Note: the PDK is modified. The flow below ran on ASAP7 with modified .lib files, in which the cells' delays, pin capacitances and power were randomly rescaled. The results are therefore not those of the original ASAP7. The other PDK files (.lef, .gds, wire RC) are unchanged.

**src/rtl/store_buffer.sv**
```systemverilog
// Posted-write store buffer: in-order FIFO between MEM stage and data memory.
// Ports: st_* push side, ld_* load probe/stall, mem_* shared memory port.
module store_buffer #(
  parameter int DEPTH  = 4,
  parameter int ADDR_W = 9
) (
  input  logic        clk,
  input  logic        rst,
  input  logic        st_valid,
  input  logic [31:0] st_addr,
  input  logic [31:0] st_data,
  input  logic [1:0]  st_strobe,
  output logic        st_ready,
  input  logic        ld_valid,
  input  logic [31:0] ld_addr,
  input  logic [1:0]  ld_strobe,
  output logic        ld_stall,
  output logic        empty,
  output logic [31:0] mem_addr,
  output logic [31:0] mem_wdata,
  output logic [1:0]  mem_strobe,
  output logic        mem_wen
);

  localparam int PTR_W = $clog2(DEPTH);
  localparam logic [PTR_W:0] FULL = (PTR_W+1)'(DEPTH);

  logic [31:0]      addr_q   [DEPTH];
  logic [31:0]      addr_d   [DEPTH];
  logic [31:0]      data_q   [DEPTH];
  logic [31:0]      data_d   [DEPTH];
  logic [1:0]       strobe_q [DEPTH];
  logic [1:0]       strobe_d [DEPTH];
  logic [DEPTH-1:0] valid_q, valid_d;
  logic [PTR_W-1:0] head_q, head_d;
  logic [PTR_W-1:0] tail_q, tail_d;
  logic [PTR_W:0]   count_q, count_d;

  logic hit;
  logic ld_go;
  logic push;
  logic pop;

  assign st_ready = (count_q < FULL);
  assign empty    = (count_q == '0);

  // Only already-stored entries are compared; a same-cycle push is not.
  always_comb begin
    hit = 1'b0;
    for (int i = 0; i < DEPTH; i++) begin
      if (valid_q[i] &&
          addr_q[i][ADDR_W-1:0] == ld_addr[ADDR_W-1:0])
        hit = 1'b1;
    end
  end

  assign ld_stall = ld_valid && hit;
  assign ld_go    = ld_valid && !ld_stall;
  // A stalled load does not own the port, so draining always progresses.
  assign pop      = !ld_go && !empty;
  assign push     = st_valid && st_ready;

  always_comb begin
    mem_addr   = ld_addr;
    mem_strobe = ld_strobe;
    mem_wdata  = 32'h0;
    mem_wen    = 1'b0;
    if (pop) begin
      mem_addr   = addr_q[head_q];
      mem_strobe = strobe_q[head_q];
      mem_wdata  = data_q[head_q];
      mem_wen    = 1'b1;
    end
  end

  always_comb begin
    addr_d   = addr_q;
    data_d   = data_q;
    strobe_d = strobe_q;
    valid_d  = valid_q;
    head_d   = head_q;
    tail_d   = tail_q;
    count_d  = count_q;
    if (pop) begin
      valid_d[head_q] = 1'b0;
      head_d          = head_q + PTR_W'(1);
    end
    if (push) begin
      addr_d[tail_q]   = st_addr;
      data_d[tail_q]   = st_data;
      strobe_d[tail_q] = st_strobe;
      valid_d[tail_q]  = 1'b1;
      tail_d           = tail_q + PTR_W'(1);
    end
    unique case ({push, pop})
      2'b10:   count_d = count_q + (PTR_W+1)'(1);
      2'b01:   count_d = count_q - (PTR_W+1)'(1);
      default: count_d = count_q;
    endcase
  end

  always_ff @(posedge clk) begin
    if (rst) begin
      valid_q <= '0;
      head_q  <= '0;
      tail_q  <= '0;
      count_q <= '0;
    end else begin
      valid_q <= valid_d;
      head_q  <= head_d;
      tail_q  <= tail_d;
      count_q <= count_d;
    end
  end

  // Payload needs no reset: valid bits gate every use.
  always_ff @(posedge clk) begin
    addr_q   <= addr_d;
    data_q   <= data_d;
    strobe_q <= strobe_d;
  end

endmodule

```
**config.mk**
```make
export PLATFORM = asap7
export DESIGN_NAME = store_buffer
export DESIGN_NICKNAME = d
export VERILOG_FILES = /design/src/rtl/store_buffer.sv
export SDC_FILE = /design/constraint.sdc
export NUM_CORES = 1
export LEC_CHECK = 0
export BUFFER_PORTS_ARGS = -buffer_cell BUFx2_ASAP7_75t_R
export CORE_MARGIN = 1.5
export CORE_UTILIZATION = 38
export CORNER = TC
export CTS_CLUSTER_DIAMETER = 10
export DETAILED_ROUTE_END_ITERATION = 7
export PLACE_DENSITY = 0.65
export SLEW_MARGIN = 5
export SYNTH_ARGS = -nofsm -noshare
export SYNTH_HDL_FRONTEND = slang
export SYNTH_SLANG_ARGS = --single-unit
export TC_NLDM_LIB_FILES = /design/modified/asap7sc7p5t_AO_RVT_TT_nldm_211120.lib /design/modified/asap7sc7p5t_INVBUF_RVT_TT_nldm_220122.lib /design/modified/asap7sc7p5t_OA_RVT_TT_nldm_211120.lib /design/modified/asap7sc7p5t_SIMPLE_RVT_TT_nldm_211120.lib /design/modified/asap7sc7p5t_SEQ_RVT_TT_nldm_220123.lib
```
**constraint.sdc**
```tcl
# times in ps, capacitances in fF
create_clock -name clk -period 1080 [get_ports clk]
set_input_delay 108 -clock clk [delete_from_list [all_inputs] [get_ports clk]]
set_output_delay 108 -clock clk [all_outputs]
set_load 1 [all_outputs]
```
**asap7_excerpts/config.mk**
```make
# Some lines of asap7/config.mk
# A value set with ?= is a default, which the design's own settings replace.
export DONT_USE_CELLS          = *x1p*_ASAP7* *xp*_ASAP7*
export DONT_USE_CELLS          += SDF* ICG*
export IO_PLACER_H             ?= M4
export IO_PLACER_V             ?= M5
export MIN_ROUTING_LAYER       ?= M2
export MIN_CLK_ROUTING_LAYER   ?= M4
export MAX_ROUTING_LAYER       ?= M7
```
**asap7_excerpts/tech.lef**
```lef
# Some lines of asap7/lef/asap7_tech_1x_201209.lef
LAYER M2
  TYPE ROUTING ;
  DIRECTION HORIZONTAL ;
  WIDTH 0.018 ;
  PITCH 0.045 0.036 ;
END M2
LAYER M3
  TYPE ROUTING ;
  DIRECTION VERTICAL ;
  PITCH 0.036 ;
  WIDTH 0.018 ;
END M3
LAYER M4
  TYPE ROUTING ;
  DIRECTION HORIZONTAL ;
  PITCH 0.048 ;
  WIDTH 0.024 ;
END M4
LAYER M5
  TYPE ROUTING ;
  DIRECTION VERTICAL ;
  PITCH 0.048 ;
  WIDTH 0.024 ;
END M5
LAYER M6
  TYPE ROUTING ;
  DIRECTION HORIZONTAL ;
  PITCH 0.064 ;
  WIDTH 0.032 ;
END M6
LAYER M7
  TYPE ROUTING ;
  DIRECTION VERTICAL ;
  PITCH 0.064 ;
  WIDTH 0.032 ;
  TYPE ROUTING ;
  DIRECTION VERTICAL ;
END M7
# Some lines of asap7/lef/asap7sc7p5t_28_R_1x_220121a.lef
SITE asap7sc7p5t
  CLASS CORE ;
  SIZE 0.054 BY 0.270 ;
END asap7sc7p5t
```
**asap7_excerpts/setRC.tcl**
```tcl
# Some lines of asap7/setRC.tcl
# kohm/um and fF/um, for estimates until the routed wires are extracted.
set_layer_rc -layer M2 -resistance 4.62311E-02 -capacitance 1.84542E-01
set_layer_rc -layer M3 -resistance 3.63251E-02 -capacitance 1.53955E-01
set_layer_rc -layer M4 -resistance 2.03083E-02 -capacitance 1.89434E-01
set_layer_rc -layer M5 -resistance 1.93005E-02 -capacitance 1.71593E-01
set_layer_rc -layer M6 -resistance 1.18619E-02 -capacitance 1.76146E-01
set_layer_rc -layer M7 -resistance 1.25311E-02 -capacitance 1.47030E-01
set_wire_rc -signal -resistance 3.23151E-02 -capacitance 1.73323E-01
set_wire_rc -clock -resistance 5.13971E-02 -capacitance 1.44549E-01
```
**asap7_excerpts/modified/cells.lib**
```liberty
/* Modified .lib (not the original ASAP7 values) */
/* An excerpt, not the whole library; the values are the modified ones that the flow read. It holds,
   for a selection of cell families, the type with the most instances after synthesis of run 1. Some
   cells of the worst setup path after synthesis of run 1 are included. Delay tables are given for
   some arcs of that path, cut to the rows and columns near its slews and loads. Where several
   tables fit an arc's edges, the slowest sets its delay; tables that set no delay on this path are
   left out. The other tables are samples, cut to their first index points. All files have the units
   and conditions of the first. Everything else is left out. */
/* /design/modified/asap7sc7p5t_AO_RVT_TT_nldm_211120.lib (modified) */
library (asap7sc7p5t_AO_RVT_TT_nldm_211120) {
  delay_model : table_lookup;
  capacitive_load_unit (1,ff);
  leakage_power_unit : "1pW";
  time_unit : "1ps";
  voltage_unit : "1V";
  input_threshold_pct_fall : 50;
  input_threshold_pct_rise : 50;
  nom_voltage : 0.7;
  output_threshold_pct_fall : 50;
  output_threshold_pct_rise : 50;
  slew_lower_threshold_pct_fall : 10;
  slew_lower_threshold_pct_rise : 10;
  slew_upper_threshold_pct_fall : 90;
  slew_upper_threshold_pct_rise : 90;
  lu_table_template (delay_template_7x7_x1) {
    variable_1 : input_net_transition;
    variable_2 : total_output_net_capacitance;
  }
  power_lut_template (power_template_7x7_x1) {
    variable_1 : input_transition_time;
    variable_2 : total_output_net_capacitance;
  }
  cell (AO21x1_ASAP7_75t_R) {
    area : 0.08748;
    leakage_power () {
      value : 75.2265;
    }
    pin (Y) {
      direction : output;
      function : "(A1 * A2) + (B)";
      max_capacitance : 46.08;
      internal_power () {
        related_pin : "B";
        when : "(!A1 * !A2)";
        rise_power (power_template_7x7_x1) {
          index_1 ("5, 10");
          index_2 ("0.72, 1.44");
          values ( \
            "0.134426, 0.139818", \
            "0.128893, 0.13398" \
          );
        }
      }
    }
    pin (A1) {
      direction : input;
      capacitance : 0.366977;
    }
    pin (A2) {
      direction : input;
      capacitance : 0.376213;
    }
    pin (B) {
      direction : input;
      capacitance : 0.376686;
    }
  }
  cell (AO33x2_ASAP7_75t_R) {
    area : 0.1458;
    pin (Y) {
      direction : output;
      function : "(A1 * A2 * A3) + (B1 * B2 * B3)";
      max_capacitance : 92.16;
      timing () {
        related_pin : "A2";
        timing_sense : positive_unate;
        timing_type : combinational;
        when : "(A1 * A3 * B1 * B2 * !B3)";
        cell_fall (delay_template_7x7_x1) {
          index_1 ("5, 10");
          index_2 ("1.44, 2.88");
          values ( \
            "31.967, 35.3364", \
            "33.1312, 36.5071" \
          );
        }
      }
    }
    pin (A1) {
      direction : input;
      capacitance : 0.325173;
    }
    pin (A2) {
      direction : input;
      capacitance : 0.283118;
    }
    pin (A3) {
      direction : input;
      capacitance : 0.305029;
    }
    pin (B1) {
      direction : input;
      capacitance : 0.346794;
    }
    pin (B2) {
      direction : input;
      capacitance : 0.308806;
    }
    pin (B3) {
      direction : input;
      capacitance : 0.322762;
    }
  }
}
/* /design/modified/asap7sc7p5t_INVBUF_RVT_TT_nldm_220122.lib (modified) */
library (asap7sc7p5t_INVBUF_RVT_TT_nldm_211120) {
  lu_table_template (delay_template_7x7_x1) {
    variable_1 : input_net_transition;
    variable_2 : total_output_net_capacitance;
  }
  power_lut_template (power_template_7x7_x1) {
    variable_1 : input_transition_time;
    variable_2 : total_output_net_capacitance;
  }
  cell (BUFx2_ASAP7_75t_R) {
    area : 0.0729;
    leakage_power () {
      value : 110.505;
    }
    pin (Y) {
      direction : output;
      function : "A";
      max_capacitance : 92.16;
      internal_power () {
        related_pin : "A";
        rise_power (power_template_7x7_x1) {
          index_1 ("5, 10, 20");
          index_2 ("1.44, 2.88, 5.76");
          values ( \
            "0.166841, 0.17482, 0.182025", \
            "0.163342, 0.170658, 0.178817", \
            "0.156059, 0.160729, 0.165968" \
          );
        }
      }
    }
    pin (A) {
      direction : input;
      capacitance : 0.42208;
    }
  }
  cell (BUFx6f_ASAP7_75t_R) {
    area : 0.1458;
    pin (Y) {
      direction : output;
      function : "A";
      max_capacitance : 184.32;
      timing () {
        related_pin : "A";
        timing_sense : positive_unate;
        timing_type : combinational;
        cell_fall (delay_template_7x7_x1) {
          index_1 ("20, 40, 80");
          index_2 ("2.88, 5.76, 11.52");
          values ( \
            "26.3629, 29.1138, 33.7859", \
            "33.8194, 36.7069, 41.5412", \
            "44.1173, 47.2605, 52.2966" \
          );
        }
      }
    }
    pin (A) {
      direction : input;
      capacitance : 0.950267;
    }
  }
  cell (INVx1_ASAP7_75t_R) {
    area : 0.04374;
    leakage_power () {
      value : 32.7416;
    }
    pin (Y) {
      direction : output;
      function : "!A";
      max_capacitance : 46.08;
      timing () {
        related_pin : "A";
        timing_sense : negative_unate;
        timing_type : combinational;
        cell_rise (delay_template_7x7_x1) {
          index_1 ("5, 10");
          index_2 ("0.72, 1.44");
          values ( \
            "9.4628, 13.4825", \
            "11.9181, 15.9138" \
          );
        }
      }
    }
    pin (A) {
      direction : input;
      capacitance : 0.619928;
    }
  }
}
/* /design/modified/asap7sc7p5t_OA_RVT_TT_nldm_211120.lib (modified) */
library (asap7sc7p5t_OA_RVT_TT_nldm_211120) {
  lu_table_template (delay_template_7x7_x1) {
    variable_1 : input_net_transition;
    variable_2 : total_output_net_capacitance;
  }
  cell (OA211x2_ASAP7_75t_R) {
    area : 0.11664;
    leakage_power () {
      value : 106.159;
    }
    pin (Y) {
      direction : output;
      function : "(A1 * B * C) + (A2 * B * C)";
      max_capacitance : 92.16;
    }
    pin (A1) {
      direction : input;
      capacitance : 0.483211;
    }
    pin (A2) {
      direction : input;
      capacitance : 0.511739;
    }
    pin (B) {
      direction : input;
      capacitance : 0.389874;
    }
    pin (C) {
      direction : input;
      capacitance : 0.400409;
    }
  }
  cell (OA21x2_ASAP7_75t_R) {
    area : 0.10206;
    pin (Y) {
      direction : output;
      function : "(A1 * B) + (A2 * B)";
      max_capacitance : 92.16;
      timing () {
        related_pin : "B";
        timing_sense : positive_unate;
        timing_type : combinational;
        when : "(A1 * !A2)";
        cell_fall (delay_template_7x7_x1) {
          index_1 ("5, 10, 20");
          index_2 ("1.44, 2.88");
          values ( \
            "22.9961, 27.0594", \
            "25.4457, 29.5052", \
            "30.3382, 34.3977" \
          );
        }
      }
    }
    pin (A1) {
      direction : input;
      capacitance : 0.549137;
    }
    pin (A2) {
      direction : input;
      capacitance : 0.579042;
    }
    pin (B) {
      direction : input;
      capacitance : 0.566927;
    }
  }
}
/* /design/modified/asap7sc7p5t_SIMPLE_RVT_TT_nldm_211120.lib (modified) */
library (asap7sc7p5t_SIMPLE_RVT_TT_nldm_211120) {
  lu_table_template (delay_template_7x7_x1) {
    variable_1 : input_net_transition;
    variable_2 : total_output_net_capacitance;
  }
  cell (AND2x2_ASAP7_75t_R) {
    area : 0.08748;
    leakage_power () {
      value : 116.833;
    }
    pin (Y) {
      direction : output;
      function : "(A * B)";
      max_capacitance : 92.16;
      timing () {
        related_pin : "A";
        timing_sense : positive_unate;
        timing_type : combinational;
        cell_fall (delay_template_7x7_x1) {
          index_1 ("20, 40");
          index_2 ("1.44, 2.88");
          values ( \
            "27.7074, 31.0993", \
            "34.9456, 38.4353" \
          );
        }
      }
    }
    pin (A) {
      direction : input;
      capacitance : 0.483326;
    }
    pin (B) {
      direction : input;
      capacitance : 0.526322;
    }
  }
  cell (NAND2x1_ASAP7_75t_R) {
    area : 0.08748;
    leakage_power () {
      value : 46.5301;
    }
    pin (Y) {
      direction : output;
      function : "(!A) + (!B)";
      max_capacitance : 46.08;
      timing () {
        related_pin : "A";
        timing_sense : negative_unate;
        timing_type : combinational;
        cell_rise (delay_template_7x7_x1) {
          index_1 ("5, 10");
          index_2 ("0.72, 1.44, 2.88");
          values ( \
            "12.1412, 15.6093, 22.3737", \
            "14.1482, 17.7302, 24.472" \
          );
        }
      }
    }
    pin (A) {
      direction : input;
      capacitance : 0.861459;
    }
    pin (B) {
      direction : input;
      capacitance : 0.861588;
    }
  }
  cell (NOR2x1_ASAP7_75t_R) {
    area : 0.08748;
    leakage_power () {
      value : 65.6502;
    }
    pin (Y) {
      direction : output;
      function : "(!A * !B)";
      max_capacitance : 46.08;
      timing () {
        related_pin : "A";
        timing_sense : negative_unate;
        timing_type : combinational;
        cell_rise (delay_template_7x7_x1) {
          index_1 ("5, 10");
          index_2 ("0.72, 1.44, 2.88");
          values ( \
            "9.97086, 12.985, 18.923", \
            "11.5862, 14.6242, 20.593" \
          );
        }
      }
    }
    pin (A) {
      direction : input;
      capacitance : 0.811102;
    }
    pin (B) {
      direction : input;
      capacitance : 0.823916;
    }
  }
  cell (OR4x1_ASAP7_75t_R) {
    area : 0.10206;
    leakage_power () {
      value : 49.7431;
    }
    pin (Y) {
      direction : output;
      function : "(A) + (B) + (C) + (D)";
      max_capacitance : 46.08;
      timing () {
        related_pin : "D";
        timing_sense : positive_unate;
        timing_type : combinational;
        cell_fall (delay_template_7x7_x1) {
          index_1 ("10, 20");
          index_2 ("1.44, 2.88");
          values ( \
            "60.5271, 70.094", \
            "63.2607, 72.8267" \
          );
        }
      }
    }
    pin (A) {
      direction : input;
      capacitance : 0.548481;
    }
    pin (B) {
      direction : input;
      capacitance : 0.507707;
    }
    pin (C) {
      direction : input;
      capacitance : 0.503955;
    }
    pin (D) {
      direction : input;
      capacitance : 0.521853;
    }
  }
  cell (XNOR2x2_ASAP7_75t_R) {
    area : 0.16038;
    leakage_power () {
      value : 99.3455;
    }
    pin (Y) {
      direction : output;
      function : "(A * B) + (!A * !B)";
      max_capacitance : 92.16;
      timing () {
        related_pin : "A";
        timing_sense : positive_unate;
        timing_type : combinational;
        when : "B";
        cell_rise (delay_template_7x7_x1) {
          index_1 ("5, 10, 20");
          index_2 ("1.44, 2.88");
          values ( \
            "22.5675, 26.3761", \
            "23.7574, 27.5655", \
            "26.0743, 29.8697" \
          );
        }
      }
    }
    pin (A) {
      direction : input;
      capacitance : 0.719765;
    }
    pin (B) {
      direction : input;
      capacitance : 0.695858;
    }
  }
}
/* /design/modified/asap7sc7p5t_SEQ_RVT_TT_nldm_220123.lib (modified) */
library (asap7sc7p5t_SEQ_RVT_TT_nldm_220123) {
  lu_table_template (delay_template_7x7) {
    variable_1 : input_net_transition;
    variable_2 : total_output_net_capacitance;
  }
  power_lut_template (passive_power_template_7x1) {
    variable_1 : input_transition_time;
  }
  cell (DFFHQNx1_ASAP7_75t_R) {
    area : 0.2916;
    leakage_power () {
      value : 114.868;
    }
    pin (QN) {
      direction : output;
      function : "IQN";
      max_capacitance : 46.08;
      timing () {
        related_pin : "CLK";
        timing_sense : non_unate;
        timing_type : rising_edge;
        cell_rise (delay_template_7x7) {
          index_1 ("5, 10, 20");
          index_2 ("0.72, 1.44, 2.88");
          values ( \
            "41.7282, 46.0651, 53.1285", \
            "43.2641, 47.6058, 54.6707", \
            "46.1639, 50.507, 57.5711" \
          );
        }
      }
    }
    pin (CLK) {
      direction : input;
      capacitance : 0.394031;
      internal_power () {
        when : "(!D * !QN)";
        fall_power (passive_power_template_7x1) {
          index_1 ("5, 10, 20");
          values ( \
            "0.837802, 0.832791, 0.824179" \
          );
        }
      }
    }
    pin (D) {
      direction : input;
      capacitance : 0.463822;
    }
    ff (IQN,IQNN) {
      clocked_on : "CLK";
      next_state : "!D";
    }
  }
}
```
The following results are with the modified .lib, not the original.
=== Use of the excerpt's cells after synthesis of run 1 ===
{| class="wikitable"
|+ Instances and area
! library cell !! count !! area (µm²)
|-
| BUFx2 || 384 || 27.994
|-
| DFFHQNx1 || 275 || 80.190
|-
| AO21x1 || 269 || 23.532
|-
| INVx1 || 147 || 6.430
|-
| NOR2x1 || 137 || 11.985
|-
| NAND2x1 || 136 || 11.897
|-
| OA211x2 || 134 || 15.630
|-
| AND2x2 || 106 || 9.273
|-
| OA21x2 || 70 || 7.144
|-
| OR4x1 || 42 || 4.287
|-
| XNOR2x2 || 27 || 4.330
|-
| BUFx6f || 2 || 0.292
|-
| AO33x2 || 1 || 0.146
|-
| types not in the excerpt (21) || 107 || 11.912
|-
| all cells || 1,837 || 215.040
|}

=== Worst setup path after synthesis of run 1, arc by arc ===
No wires, ideal clock.

* Kind: input to output
* Arrival at the input port: 108.0 ps

{| class="wikitable"
|+ Arcs
! library cell !! timing arc !! transitions !! input slew (ps) !! output load (fF) !! cell delay (ps) !! output arrival (ps)
|-
| BUFx3 || A -> Y || fall -> fall || 0.0 || 5.81 || 26.0 || 134.0
|-
| OR2x2 || B -> Y || fall -> fall || 21.8 || 0.46 || 37.0 || 171.0
|-
| AND5x1 || B -> Y || fall -> fall || 11.6 || 0.28 || 22.6 || 193.7
|-
| AO33x2 || A2 -> Y || fall -> fall || 7.0 || 1.46 || 32.5 || 226.1
|-
| OR4x1 || D -> Y || fall -> fall || 12.5 || 2.48 || 68.1 || 294.2
|-
| AND2x2 || A -> Y || fall -> fall || 37.8 || 2.61 || 37.0 || 331.2
|-
| BUFx3 || A -> Y || fall -> fall || 15.7 || 6.16 || 33.3 || 364.5
|-
| BUFx6f || A -> Y || fall -> fall || 22.8 || 6.03 || 30.4 || 394.9
|-
| OA21x2 || B -> Y || fall -> fall || 14.6 || 1.00 || 26.5 || 421.4
|}

* Arrival: 421.4 ps
* Data required time: 972.0 ps
* Slack: 550.6 ps

The following results are with the modified .lib, not the original.
==> results of run 1 <==
-- state kept, by name, indices dropped and copies added, names as in the netlist --
register / cells
addr_q: 128
count_q: 3
data_q: 128
head_q: 2
strobe_q: 8
tail_q: 2
valid_q: 4
-- cell type report --
cell class | instances | area (um^2)
flip-flops and latches | 275 | 80.2
inverters | 147 | 6.46
clock inverters | 12 | 1.37
repair buffers | 187 | 14.1
multi-input cells | 1018 | 99.1
fillers | 2653 | 345
well taps | 174 | 5.07
clock buffers | 25 | 7.09
-- per-stage QoR --
step / hold WS, ps / utilization / setup slack [ps] / instances
finish: 22.7 / 0.382 / 349 / 1838
global route: 15.6 / 0.382 / 325 / 1838
CTS: 16.3 / 0.382 / 344 / 1838
detailed placement: 53.4 / 0.367 / 380 / 1801
global placement: 53.6 / 0.367 / 384 / 1801
floorplan: 45.7 / - / 551 / 1837
-- cells in the mapped netlist (all sizes together) --
library cell  count  area share
NOR2            137       0.056
AOI221            2      0.0019
INV             147       0.030
NAND2           136       0.055
AND5              3      0.0016
AND3             40       0.016
OR5               2      0.0011
BUF             397        0.14
DFFHQN          275        0.37
OA21             70       0.033
OR2               3      0.0012
OA22              1     0.00068
OAI21             2      0.0011
AOI21             2      0.0011
AND2            106       0.043
NOR3              3      0.0022
OA33              1     0.00068
AO21            269        0.11
OA211           134       0.073
AND4              5      0.0024
XOR2             15       0.011
AO22              1     0.00061
AO33              1     0.00068
XNOR2            30       0.023
OR3              10      0.0041
AO221             1     0.00068
OR4              42       0.020
AOI211            1     0.00081
OAI22             1     0.00068
-- how the worst max path moves through the flow --
| stage | from | endpoint | cells after the start |
|---|---|---|---|
| after floorplan | ld_addr[4] | mem_wdata[24] | 9 |
| after global placement | ld_addr[1] | mem_addr[30] | 9 |
| after detailed placement | ld_addr[4] | mem_addr[30] | 9 |
| after CTS | addr_q[100]$_DFFE_PP_ | mem_addr[30] | 8 |
| after global routing | addr_q[100]$_DFFE_PP_ | mem_addr[30] | 8 |
| final | addr_q[100]$_DFFE_PP_ | mem_addr[30] | 8 |
-- kinds of logic (layout without fill, tap and decap cells) --
logic type             after synthesis  in the layout  share of synthesized area
buffers and inverters              544            371                      0.166
AND/OR/NAND/NOR                    487            487                      0.203
AO/OA/AOI/OAI                      486            486                      0.224
flip-flops                         275            275                      0.373
XOR/XNOR                            45             45                     0.0338
-- metal layers --
| metal | track usage | part of all wire | vias to the layer above |
|---|---|---|---|
| M1 | - | - | 5397 |
| M2 | 0.182 | 0.42 | 7538 |
| M3 | 0.144 | 0.45 | 720 |
| M4 | 0.0224 | 0.092 | 117 |
| M5 | 0.0180 | 0.041 | 2 |
| M6 | 0 | 0 | 0 |
| M7 | 0 | 0 | - |
-- where the power goes --
part | internal (W) | leakage (nW) | total, W | switching, W
Combinational | 0.000249 | 70.7 | 0.000371 | 0.000122
Clock | 0.000142 | 10.1 | 0.000254 | 0.000111
Sequential | 0.000647 | 31.5 | 0.000702 | 0.0000550
Total | 0.00104 | 112 | 0.00133 | 0.000288
==> run metrics, run 1 <==
FP Rows 87; dpl cell area 205 um^2; Design Area, Final 213 um^2; Num CTS Buffers 21; Routed WL 4.62 mm; number of global-route vias before repair 12680; Worst Hold Depth 2; cell family with most CP delay simple AND/OR/NAND/NOR gates; CP Cell Sequence OR2x2 -> AND5x1 -> AO33x2 -> OR4x1 -> AND2x2 -> BUFx3 -> OA21x2 -> BUFx2; skew final 10.7 ps; Final Cycle Share 0.677; status finished, final reports clean; Worst Path Required 972 ps; share of layout cells above drive strength 1 0.352; PD cells 6220 mW/mm^2; hold_buf cts 0; Finish-stage setup viols 0; Root Driver BUFx8; Initial Util 0.385; DIE HEIGHT 26.8 um; commonest cells after routing, fill and taps aside DFFHQNx1, AO21x1, BUFx2; # IOs 174; Max Clk Rate 1370 MHz; flop-to-flop setup slack 599 ps; Pleak 112 nW; Avg WL per Cell 2.51 um; Die W 26.8 um; clock latency on the worst-skew pair 110 ps; crit end category output pin; Total GRT Usage 0.0751; core footprint 558 um^2; CTS Buffer Depth 3; synthesized area 215 um^2; post-synthesis instance total 1837; WP data arrival 623 ps; die area 718 um^2; VDD IR max 1.48 mV; RSZ-0062 raised after global routing no; syn avg cell area 0.117 um^2; CP Max Fanout 45; net count after synthesis 1941; final antenna-violating net count 0; slowest cell on the critical path AND2x2; post-synthesis sequential area ratio 0.373; # DRC 0; Reg2Reg Depth 7; Reg2Reg Capture Point valid_q[0]$_SDFF_PP0_; htree depth 1; Slew Limit Fails 0; via count 13774; CTS Sinks 275; worst slew pin tran 250 ps; Setup TNS 0 ps; post-CTS setup repair buffer count 0; post-CTS resize count 0; number of port buffers 173; drt first-iter violations 340; Crit path buffers/inverters 2; Critical Path Max Stage Delay 98 ps; Final Hold Fails 0; startpoint type of the worst setup path flop; gpl congestion 0.555; Syn. warnings 1; Synth-to-Final Area Change -0.745%; largest net degree at the start of global routing 109; drt via density 7.49; Reg clk slew, reported paths 18 ps; fin nets 1754; ANT cells 0; grt ovf 0; WL M2 1.93 mm; library cells used by synthesis 34; Crit Path Category reg -> out; DPL Wire Length 2.82 mm; M4 wire len 426 um; M3 wire len 2.07 mm; overall power 0.00133 W; Max-Slew Margin vs Limit 0.218; hold path startpoint st_data[25]; max_cap viols 0; most common cell after layout, fill and taps aside DFFHQNx1; FF-to-FF Start count_q[2]$_SDFFE_PP0P_; first-pass GRT wire length 6.91 mm; Hold Path Class in -> reg; min Tclk post-route 731 ps; register bit total from synthesis 275; TritonRoute pass-1 iters 4; CTS tree built; WHS Endpoint data_q[25]$_DFFE_PP_
(Power assumes the default switching activity.)
==> inputs of run 2 (changes only) <==
- clock period: 1080 -> 760 ps (I/O delays scaled with it)
The following results are with the modified .lib, not the original.
==> run 2 against run 1 <==
Against the previous run:
- via count up 3.9%
- clock-buffer cell count up 2
- worst hold slack worse by 11 ps
- combinational power up 45%
- non-clock buffer count up 75
- first-iteration DRC count up 13%
- cell count up 4.1%
- setup slack worse by 240 ps
- sequential power up 42%
- sequential share of layout area down 0.91 points
- core utilization up 0.95 points
- critical path type unchanged
==> run metrics, run 2 (synthesis gave the netlist of run 1 again) <==
status finished, final reports clean; Filler cells 2626; crit end category output pin; Num CTS Buffers 21; Finish-stage setup viols 0; number of port buffers 173; FP Rows 87; dpl cell area 206 um^2; internal power 0.00147 W; WP data arrival 577 ps; fin nets 1829; crit path to mem_addr[30]; CTS Buffer Depth 3; Routed WL 4.71 mm; VDD IR max 1.95 mV; Reg2Reg Capture Point valid_q[1]$_SDFF_PP0_; post-CTS setup repair buffer count 0; post-CTS resize count 0; final antenna-violating net count 0; gpl congestion 0.553; number of global-route vias before repair 13125; register area 80.2 um^2; htree depth 1; share of power burned in registers 0.533; clock latency on the worst-skew pair 106 ps; Hold Path Class in -> reg; Worst Path Required 684 ps; Top Registers addr_q (128), data_q (128), strobe_q (8); worst slew pin tran 216 ps; # IOs 174; Total GRT Usage 0.0767; Design Area, Final 219 um^2; Synth-to-Final Area Change 1.71%; share of layout cells above drive strength 1 0.380; PD cells 8530 mW/mm^2; DIE HEIGHT 26.8 um; startpoint type of the worst setup path flop; min Tclk post-route 653 ps; crit path launch addr_q[96]$_DFFE_PP_; Reg2Reg Depth 6; Crit Path Category reg -> out; TritonRoute pass-1 iters 4; Clk pwr share 0.178; FF-to-FF Start tail_q[1]$_SDFFE_PP0P_; Max Clk Rate 1530 MHz; commonest cells after routing, fill and taps aside DFFHQNx1, AO21x1, BUFx2; hold_buf cts 67; Pleak 117 nW; Setup TNS 0 ps; flop-to-flop setup slack 287 ps; Switching Power 0.000399 W; via count 14312; Avg WL per Cell 2.46 um; CP Max Fanout 40; drt via density 7.48; combinational share of power 0.288; drt first-iter violations 384; Final Cycle Share 0.859; DPL Wire Length 2.90 mm; Reg clk slew, reported paths 19 ps; CTS tree built; grt ovf 0; core footprint 558 um^2; Slew Limit Fails 0; largest net degree at the start of global routing 110; most common cell after layout, fill and taps aside DFFHQNx1; die area 718 um^2; # DRC 0; Die W 26.8 um; sw frac 0.214; Root Driver BUFx8; multi-input combinational cell area 99.1 um^2; RSZ-0062 raised after global routing no; Final Hold Fails 0; skew final 6.54 ps; max_cap viols 0; first-pass GRT wire length 7.08 mm; Max-Slew Margin vs Limit 0.324; Initial Util 0.385; ANT cells 0; CTS Sinks 275
-- run 2: changes by cell type in the layout (fill, tap and decap cells not counted) --
cell	delta
BUFx16f	+1
BUFx2	+70
BUFx24	-1
BUFx3	+4
BUFx6f	+3
INVx11	+1
INVx13	-2
INVx2	+4
INVx3	-2
INVx4	-1
INVx5	-1
INVx8	-1
-- run 2: how the worst min path moves through the flow --
stage	from	to	slack (ps)	depth (start not counted)
global route	st_data[24]	data_q[24]$_DFFE_PP_	6	3
finish	st_data[13]	data_q[13]$_DFFE_PP_	12	3
CTS	st_data[7]	data_q[71]$_DFFE_PP_	9	3
floorplan	valid_q[2]$_SDFF_PP0_	valid_q[2]$_SDFF_PP0_	46	1
global placement	valid_q[1]$_SDFF_PP0_	valid_q[1]$_SDFF_PP0_	52	1
detailed placement	valid_q[1]$_SDFF_PP0_	valid_q[1]$_SDFF_PP0_	53	1
-- run 2: worst max-delay path: stages (launching register included) --
cell	delay (ps)
DFFHQNx1	62
XNOR2x1	28
OR5x1	69
OA33x2	57
AND4x2	79
OR4x1	98
OA21x2	35
BUFx2	26
-- run 2: cell type report --
class / count / area share
multi-input cells: 1018 / 0.453
inverters: 147 / 0.0295
flip-flops and latches: 275 / 0.367
well taps: 174 / 0.0232
clock inverters: 10 / 0.00400
repair buffers: 262 / 0.0917
clock buffers: 27 / 0.0314
-- run 2: power groups by stage --
| stage | logic (W) | clock network (W) | registers (W) |
|---|---|---|---|
| floorplan | 0.000583 | 0 | 0.00100 |
| global placement | 0.000524 | 0 | 0.00102 |
| detailed placement | 0.000530 | 0 | 0.00102 |
| CTS | 0.000538 | 0.000338 | 0.000996 |
| global route | 0.000564 | 0.000351 | 0.00100 |
| finish | 0.000538 | 0.000333 | 0.000995 |
-- run 2: layer usage --
metal	share of wire	track usage	wire [um]
M7	0	0	0
M6	0	0	0
M5	0.032	0.0137	149
M4	0.090	0.0213	422
M3	0.46	0.153	2170
M2	0.42	0.185	1970
-- run 2: stage by stage --
stage           util  hold slack [ps]  setup WS [ps]  total power (W)  std cells
6_report       0.392             12.1            107          0.00187       1913
5_1_grt        0.392             6.46           82.5          0.00192       1913
4_1_cts        0.391             8.65            109          0.00187       1912
3_5_place_dp   0.369             52.5            175          0.00155       1808
3_3_place_gp   0.369             52.1            178          0.00154       1808
2_1_floorplan      -             45.7            295          0.00159       1837
==> inputs of run 3 (changes only) <==
- CTS_CLUSTER_SIZE: not set -> 20
- RECOVER_POWER: not set -> 50
The following results are with the modified .lib, not the original.
==> run 3 against run 2 <==
Against the previous run:
- the run now ends with slew limit unresolved
- via count decreased by 0.64%
- combinational power about the same
- cell count decreased by 0.42%
- first-iteration DRC count fell by 15%
- sequential share of layout area grew 0.21 points
- setup slack got worse by 35 ps
- wire length rose by 0.17%
- core utilization fell by 0.22 points
- maximum frequency fell by 5.1%
- critical path depth rose by 1
- register-to-register slack lost 79 ps
==> run metrics, run 3 (synthesis gave the netlist of run 1 again) <==
status finished, violations left; violated checks slew limit; FP Rows 87; crit path launch addr_q[100]$_DFFE_PP_; Hold Path Class in -> reg; Reg2Reg Depth 6; core footprint 558 um^2; hold path startpoint st_data[5]; ANT cells 0; flop-to-flop setup slack 208 ps; RSZ-0062 raised after global routing no; Reg clk slew, reported paths 20 ps; CTS tree built; crit path to mem_addr[16]; cell family with most CP delay simple AND/OR/NAND/NOR gates; share of layout cells above drive strength 1 0.377; htree depth 1; grt ovf 0; PD cells 8480 mW/mm^2; via count 14220; Finish-stage setup viols 0; min Tclk post-route 688 ps; fin nets 1827; WHS 15.2 ps; number of global-route vias before repair 13109; DIE HEIGHT 26.8 um; Crit Path Category reg -> out; Final Cycle Share 0.906; FF-to-FF Start tail_q[1]$_SDFFE_PP0P_; Worst Path Required 684 ps; most used cell along the critical path BUFx2; first-pass GRT wire length 7.08 mm; largest net degree at the start of global routing 110; Total GRT Usage 0.0767; skew final 9.17 ps; Initial Util 0.385; WP data arrival 612 ps; crit end category output pin; Root Driver BUFx8; startpoint type of the worst setup path flop; Crit path buffers/inverters 2; worst slew pin tran 352 ps; Max Clk Rate 1450 MHz; TritonRoute pass-1 iters 5; Final Hold Fails 0; Critical Path Max Stage Delay 89 ps; # DRC 0; post-CTS resize count 0; Top Registers addr_q (128), data_q (128), strobe_q (8); number of port buffers 173; VDD IR max 2.49 mV; CP Cell Sequence OR2x2 -> AND5x1 -> AO33x2 -> OR4x1 -> AND2x2 -> BUFx2 -> OA21x2 -> BUFx2; Pleak 115 nW; drt via density 7.46; die area 718 um^2; Setup TNS 0 ps; clock latency on the worst-skew pair 106 ps; gpl congestion 0.553; Die W 26.8 um; Num CTS Buffers 19; Synth-to-Final Area Change 1.13%; drt first-iter violations 325; CTS Sinks 275; DPL Wire Length 2.90 mm; # IOs 174; Levels on crit path 8; slowest cell on the critical path BUFx2; CP Max Fanout 34; Routed WL 4.71 mm; max_cap viols 0; final antenna-violating net count 0; Max-Slew Margin vs Limit -0.0997; CTS Buffer Depth 3; commonest cells after routing, fill and taps aside DFFHQNx1, AO21x1, BUFx2; Avg WL per Cell 2.47 um; most common cell after layout, fill and taps aside DFFHQNx1; Slew Limit Fails 67; Reg2Reg Capture Point data_q[40]$_DFFE_PP_
-- run 3: area by class of cell --
| type | count | area [um^2] |
|---|---|---|
| Sequential cell | 275 | 80.2 |
| Clock buffer | 24 | 6.39 |
| Multi-Input combinational cell | 1018 | 99.1 |
| Fill cell | 2624 | 341 |
| Inverter | 147 | 6.46 |
| Timing Repair Buffer | 262 | 19.6 |
| Clock inverter | 5 | 0.539 |
| Tap cell | 174 | 5.07 |
-- run 3: stage by stage --
| stage | setup slack (ps) | instances | utilization | power, W | cell area (um^2) |
|---|---|---|---|---|---|
| 5_1_grt | 51.4 | 1905 | 0.390 | 0.00190 | 217 |
| 3_3_place_gp | 178 | 1808 | 0.369 | 0.00154 | 206 |
| 4_1_cts | 112 | 1904 | 0.390 | 0.00185 | 218 |
| 6_report | 71.7 | 1905 | 0.390 | 0.00184 | 217 |
| 2_1_floorplan | 295 | 1837 | - | 0.00159 | 215 |
| 3_5_place_dp | 175 | 1808 | 0.369 | 0.00155 | 206 |
-- run 3: worst min path at each step --
stage / end / slack, ps / cells past startpoint
2_1_floorplan: valid_q[2]$_SDFF_PP0_ / 46 / 1
3_5_place_dp: valid_q[1]$_SDFF_PP0_ / 53 / 1
4_1_cts: data_q[103]$_DFFE_PP_ / 11 / 3
3_3_place_gp: valid_q[1]$_SDFF_PP0_ / 52 / 1
6_report: data_q[37]$_DFFE_PP_ / 15 / 3
5_1_grt: addr_q[115]$_DFFE_PP_ / 9 / 3
-- run 3: tightest hold or removal path, delay by kind of cell --
| kind | cells | cell delay, ps |
|---|---|---|
| AOI/OAI and AO/OA | 1 | 17 |
| buffers and inverters | 2 | 43 |
-- run 3: routing by layer --
| layer | wire length, um | track usage | up-vias |
|---|---|---|---|
| M7 | 0 | 0 | - |
| M6 | 0 | 0 | 0 |
| M5 | 165 | 0.0157 | 0 |
| M4 | 398 | 0.0197 | 105 |
| M3 | 2160 | 0.153 | 746 |
| M2 | 1990 | 0.185 | 7829 |
| M1 | - | - | 5540 |
-- run 3: timing repair --
item,CTS,global route
setup buffers,0,0
endpoints found under the setup margin,0,0
hold buffers,67,0
endpoints found under the hold margin,232,0
-- run 3: power by group --
part,switching (W),internal (W),total [W]
combinational,0.000179,0.000359,0.000538
sequential,0.0000740,0.000920,0.000994
clock,0.000139,0.000174,0.000313
total,0.000392,0.00145,0.00184
